File: src/rtl/watch_pkg.sv
// Shared definitions for the watch blocks: BCD digit limits, the button
// repeat FSM encoding and a helper that splits a binary value into BCD digits.
package watch_pkg;

   localparam int DIGIT_W = 4;

   localparam logic [DIGIT_W-1:0] UNITS_MAX         = 4'd9;
   localparam logic [DIGIT_W-1:0] MIN_TENS_MAX      = 4'd5;
   localparam logic [DIGIT_W-1:0] HOUR_TENS_MAX     = 4'd2;
   localparam logic [DIGIT_W-1:0] HOUR_23_UNITS_MAX = 4'd3;

   typedef enum logic [1:0] {
      IDLE,
      HOLD,
      REPEAT
   } repStateT;

   // Returns {tens, units} for a value in 0..99.
   function automatic logic [2*DIGIT_W-1:0] toBcd(input int value);
      toBcd = {4'(value / 10), 4'(value % 10)};
   endfunction

endpackage

File: src/rtl/button_repeater.sv
// One push button: 2-flop synchroniser, rising-edge detect and a hold/repeat
// FSM that turns a held button into a stream of one-cycle inc pulses.
module button_repeater
   import watch_pkg::*;
#(
   parameter int HOLD_CYCLES   = 500,
   parameter int REPEAT_CYCLES = 100
) (
   input  logic uclock,
   input  logic reset,
   input  logic btn,
   input  logic enable,
   output logic inc
);

   localparam int CW = $clog2((HOLD_CYCLES > REPEAT_CYCLES) ? HOLD_CYCLES : REPEAT_CYCLES);

   logic          sync1;
   logic          sync2;
   logic          prevBtn;
   logic          primed;
   logic          armed;
   logic          rise;
   repStateT      state;
   repStateT      stateNext;
   logic [CW-1:0] count;
   logic [CW-1:0] countNext;

   // A button held through reset is only armed once it has been seen low
   // on a post-reset sample, so it needs a fresh press.
   assign rise = sync2 & ~prevBtn & enable & armed;

   always_ff @(posedge uclock or posedge reset) begin
      if (reset) begin
         sync1   <= 1'b0;
         sync2   <= 1'b0;
         prevBtn <= 1'b0;
         primed  <= 1'b0;
         armed   <= 1'b0;
         state   <= IDLE;
         count   <= '0;
      end else begin
         sync1   <= btn;
         sync2   <= sync1;
         prevBtn <= sync2;
         primed  <= 1'b1;
         armed   <= armed | (primed & ~sync1);
         state   <= stateNext;
         count   <= countNext;
      end
   end

   always_comb begin
      stateNext = state;
      countNext = count;
      inc       = 1'b0;
      case (state)
         IDLE: begin
            countNext = '0;
            if (rise) begin
               inc       = 1'b1;
               stateNext = HOLD;
            end
         end
         HOLD: begin
            if (!sync2 || !enable) begin
               stateNext = IDLE;
               countNext = '0;
            end else if (count == CW'(HOLD_CYCLES - 1)) begin
               inc       = 1'b1;
               stateNext = REPEAT;
               countNext = '0;
            end else begin
               countNext = count + 1'b1;
            end
         end
         REPEAT: begin
            if (!sync2 || !enable) begin
               stateNext = IDLE;
               countNext = '0;
            end else if (count == CW'(REPEAT_CYCLES - 1)) begin
               inc       = 1'b1;
               countNext = '0;
            end else begin
               countNext = count + 1'b1;
            end
         end
         default: begin
            stateNext = IDLE;
            countNext = '0;
         end
      endcase
   end

endmodule

File: src/rtl/alarm_setter.sv
// Alarm time register (HH:MM as four BCD digits) edited by hour and minute
// buttons while set mode is on; hours and minutes wrap independently.
module alarm_setter
   import watch_pkg::*;
#(
   parameter int RESET_HOUR    = 6,
   parameter int RESET_MIN     = 0,
   parameter int HOLD_CYCLES   = 500,
   parameter int REPEAT_CYCLES = 100
) (
   input  logic               uclock,
   input  logic               reset,
   input  logic               setMode,
   input  logic               hourBtn,
   input  logic               minBtn,
   output logic [DIGIT_W-1:0] a0,
   output logic [DIGIT_W-1:0] a1,
   output logic [DIGIT_W-1:0] a2,
   output logic [DIGIT_W-1:0] a3,
   output logic               setting
);

   localparam logic [2*DIGIT_W-1:0] RESET_H_BCD = toBcd(RESET_HOUR);
   localparam logic [2*DIGIT_W-1:0] RESET_M_BCD = toBcd(RESET_MIN);

   logic               modeSync1;
   logic               modeSync2;
   logic               hourInc;
   logic               minInc;
   logic [DIGIT_W-1:0] a0Next;
   logic [DIGIT_W-1:0] a1Next;
   logic [DIGIT_W-1:0] a2Next;
   logic [DIGIT_W-1:0] a3Next;

   button_repeater #(
      .HOLD_CYCLES  (HOLD_CYCLES),
      .REPEAT_CYCLES(REPEAT_CYCLES)
   ) uHourBtn (
      .uclock(uclock),
      .reset (reset),
      .btn   (hourBtn),
      .enable(modeSync2),
      .inc   (hourInc)
   );

   button_repeater #(
      .HOLD_CYCLES  (HOLD_CYCLES),
      .REPEAT_CYCLES(REPEAT_CYCLES)
   ) uMinBtn (
      .uclock(uclock),
      .reset (reset),
      .btn   (minBtn),
      .enable(modeSync2),
      .inc   (minInc)
   );

   // Minute and hour fields are updated independently so simultaneous
   // pulses both land in the same cycle.
   always_comb begin
      a0Next = a0;
      a1Next = a1;
      a2Next = a2;
      a3Next = a3;
      if (minInc) begin
         if (a0 == UNITS_MAX) begin
            a0Next = '0;
            a1Next = (a1 == MIN_TENS_MAX) ? '0 : a1 + 4'd1;
         end else begin
            a0Next = a0 + 4'd1;
         end
      end
      if (hourInc) begin
         if (a3 == HOUR_TENS_MAX && a2 == HOUR_23_UNITS_MAX) begin
            a2Next = '0;
            a3Next = '0;
         end else if (a2 == UNITS_MAX) begin
            a2Next = '0;
            a3Next = a3 + 4'd1;
         end else begin
            a2Next = a2 + 4'd1;
         end
      end
   end

   always_ff @(posedge uclock or posedge reset) begin
      if (reset) begin
         modeSync1 <= 1'b0;
         modeSync2 <= 1'b0;
         setting   <= 1'b0;
         a3        <= RESET_H_BCD[2*DIGIT_W-1:DIGIT_W];
         a2        <= RESET_H_BCD[DIGIT_W-1:0];
         a1        <= RESET_M_BCD[2*DIGIT_W-1:DIGIT_W];
         a0        <= RESET_M_BCD[DIGIT_W-1:0];
      end else begin
         modeSync1 <= setMode;
         modeSync2 <= modeSync1;
         setting   <= modeSync2;
         a3        <= a3Next;
         a2        <= a2Next;
         a1        <= a1Next;
         a0        <= a0Next;
      end
   end

endmodule

File: config.mk
export PLATFORM = asap7
export DESIGN_NAME = alarm_setter
export DESIGN_NICKNAME = d
export VERILOG_FILES = /design/src/rtl/watch_pkg.sv /design/src/rtl/button_repeater.sv /design/src/rtl/alarm_setter.sv
export SDC_FILE = /design/constraint.sdc
export NUM_CORES = 1
export LEC_CHECK = 0
export ABC_AREA = 1
export BUFFER_PORTS_ARGS = -buffer_cell BUFx4_ASAP7_75t_R
export CAP_MARGIN = 20
export CORE_MARGIN = 2
export CORE_UTILIZATION = 55
export CORNER = BC
export CTS_BUF_LIST = BUFx16f_ASAP7_75t_R
export DETAILED_ROUTE_END_ITERATION = 16
export PLACE_DENSITY = 0.75
export SLEW_MARGIN = 30
export SYNTH_ARGS = -nofsm -noshare
export SYNTH_HDL_FRONTEND = slang
export SYNTH_HIERARCHICAL = 1
export SYNTH_MINIMUM_KEEP_SIZE = 0
export SYNTH_SLANG_ARGS = --single-unit
File: constraint.sdc
# times in ps, capacitances in fF
create_clock -name uclock -period 655 [get_ports uclock]
set_clock_uncertainty 20 [all_clocks]
set_input_delay 163.75 -clock uclock [delete_from_list [all_inputs] [get_ports uclock]]
set_output_delay 163.75 -clock uclock [all_outputs]
set_load 2 [all_outputs]
==> flow_summary.yaml <==
sta:
  finalCritPeriodShare_pct: 48.9
  setup_violations: 0
  drv_slew: 0
  period_needed_ps: 320
  holdWs_ps: 11.5
  setup_tns_ps: 0
  slew_headroom_pct: 61.0
  clock.fmax_mhz: 3120
  rsz0062_at_grt: "no"
  max_slew.worst_pin.slew_ps: 125
  finalHoldViolCount: 0
grt:
  grt.overflow.total: 0
  grt_pass1_wl_um: 996
  track_usage_pct: 4.44
  grt_pass1_vias: 2263
  grt_max_degree: 20
power:
  peakVddDrop_uv: 2160
  p_leak_nw: 24.9
  power_density_nw_per_um2: 6800
drt:
  routed_wl_um: 572
  wl_per_cell_um: 1.33
  drc: 0
  wl_m2_um: 253
  via_per_inst: 5.50
  antenna_left: 0
  m4_length_um: 29
  drt_iter0_drc: 31
  wl_m3_um: 280
  vias: 2370
  firstDrtPassIters: 2
critical_path:
  worst-path-max-fanout: 6
  rrSetupSlack_ps: 389
  crit_arrival_ps: 137
  crit_required_ps: 471
  cp-start-kind: "register"
  rr_worst_depth: 11
  end_kind: "output pin"
  path_class: "reg2out"
cells_and_area:
  regArea_um2: 19.3
  drive_above_1_share_pct: 28.6
  n_fill_cell: 399
  nets: 371
  post-route-util_pct: 66.6
  diodes: 0
  multiInputGateArea_um2: 20.1
  area_delta_synth_final_pct: 17.5
  fin_area_um2: 50.3
floorplanning:
  initial_utilization_pct: 56.7
  coreArea_um2: 75.6
  die-area_um2: 164
  fp.dieW_um: 12.8
  io_pins: 22
  rows: 32
  die_y_um: 12.8
yosys:
  synth_cell_types: 31
  synth_warnings: 34
  avgSynthCellArea_um2: 0.147
  synthCells: 291
  synth_seq_cells: 51
  synthesis.area_um2: 42.8
  synth_seq_area_share_pct: 45.1
clocking:
  cts_hold_buf: 0
  cts-resized-gates: 0
  clkTransAtPathRegs_ps: 9
  postCtsSetupBuffers: 0
  htree_levels: 2
  clock_latency_ps: 32
  clock_sink_count: 51
  cts_made_buffers: 5
  cts_tree: "built"
  clockRootBuffer: "BUFx16f"
  clockBufferDepth: 2
placed_design:
  finalWeightedCongestion: 0.531
  dpl_cell_area_um2: 48.5
  hpwl_um: 450
  portBuffers: 21
flow_run:
  maxCapViolations: 0
run_status:
  outcome: "complete, no violations"
min_path:
  hold-path-cell-count: 1
  min_path_type: "reg2reg"
## cells in the mapped netlist, drive strengths merged
cell,instances,area (um2)
NOR2,58,5.83
INV,52,2.73
DFFASRHQN,51,19.3
NAND2,30,2.86
XOR2,15,2.42
OAI21,14,1.63
AND2,12,1.05
AOI21,12,1.40
AND3,8,0.714
NAND3,8,1.28
AO21,5,0.437
OA21,5,0.510
XNOR2,5,0.802
OR2,4,0.408
BUF,3,0.496
OR4,3,0.321
TIEHI,3,0.131
NOR3,2,0.321
OAI22,1,0.146
## power by group
part	leakage (nW)	switching, mW	internal [mW]
Sequential	5.48	0.0223	0.0983
Combinational	17.7	0.0529	0.0522
Clock	1.74	0.0448	0.0713
Total	24.9	0.120	0.222
## cells by family after synthesis
| group | share of synthesized area (%) |
|---|---|
| flip-flops | 45.1 |
| XOR/XNOR | 7.52 |
| AO/OA/AOI/OAI | 9.64 |
| other | 0.306 |
| AND/OR/NAND/NOR | 29.9 |
| buffers and inverters | 7.52 |
## area by class of cell
type | instances | area share [%]
Inverter | 52 | 5.42
Timing Repair Buffer | 21 | 4.26
Clock inverter | 3 | 0.377
Sequential cell | 51 | 38.4
Tap cell | 64 | 3.71
Clock buffer | 5 | 3.19
Tie cell | 53 | 4.61
Multi-Input combinational cell | 182 | 40.0
## final timing paths
path                                             start                    endpoint
setup reg to reg           uHourBtn/count[0]$_DFF_PP0_           a2[3]$_DFFE_PP0P_
max in group asynchronous                        reset           a2[1]$_DFFE_PP1P_
min in group asynchronous                        reset  uMinBtn/count[5]$_DFF_PP0_
setup / recovery                     a2[2]$_DFFE_PP1P_                       a2[2]
hold reg to reg                    modeSync1$_DFF_PP0_         modeSync2$_DFF_PP0_
hold / removal                     modeSync1$_DFF_PP0_         modeSync2$_DFF_PP0_
## registers in the layout (all words and copies together), names as in the netlist, 2 cells and up
name,cells
uHourBtn/count,9
uMinBtn/count,9
a0,4
a1,4
a2,4
a3,4
uHourBtn/state,2
uMinBtn/state,2
## layout by cell type, fill, tap and decap left out, types with 7 or more instances in the layout
| master | instances |
|---|---|
| AND2x2 | 12 |
| AND3x1 | 7 |
| AOI21x1 | 12 |
| BUFx4 | 21 |
| DFFASRHQNx1 | 51 |
| INVx1 | 35 |
| INVx2 | 12 |
| NAND2x1 | 26 |
| NAND3x1 | 8 |
| NOR2x1 | 45 |
| NOR2x2 | 13 |
| OAI21x1 | 14 |
| TIEHIx1 | 53 |
| XOR2x2 | 14 |
## metal layers
metal / vias to the layer above / GRT usage (%) / share of wire [%]
M7: - / 0 / 0
M6: 0 / 0 / 0
M5: 0 / 1.09 / 1.4
M4: 8 / 1.23 / 5.1
M3: 59 / 8.87 / 49
M2: 1332 / 10.4 / 44
M1: 971 / - / -
## critical path: stages (launching register included)
cell and delay (ps):
DFFASRHQNx1 72, INVx8 12, BUFx4 20
## per-stage QoR
step | setup slack (ps) | power [mW] | cells
3_5_place_dp | 369 | 0.229 | 423
2_1_floorplan | 398 | 0.207 | 341
6_report | 335 | 0.342 | 431
3_3_place_gp | 369 | 0.227 | 423
4_1_cts | 334 | 0.345 | 431
5_1_grt | 331 | 0.353 | 431
(Power assumes the default switching activity.)
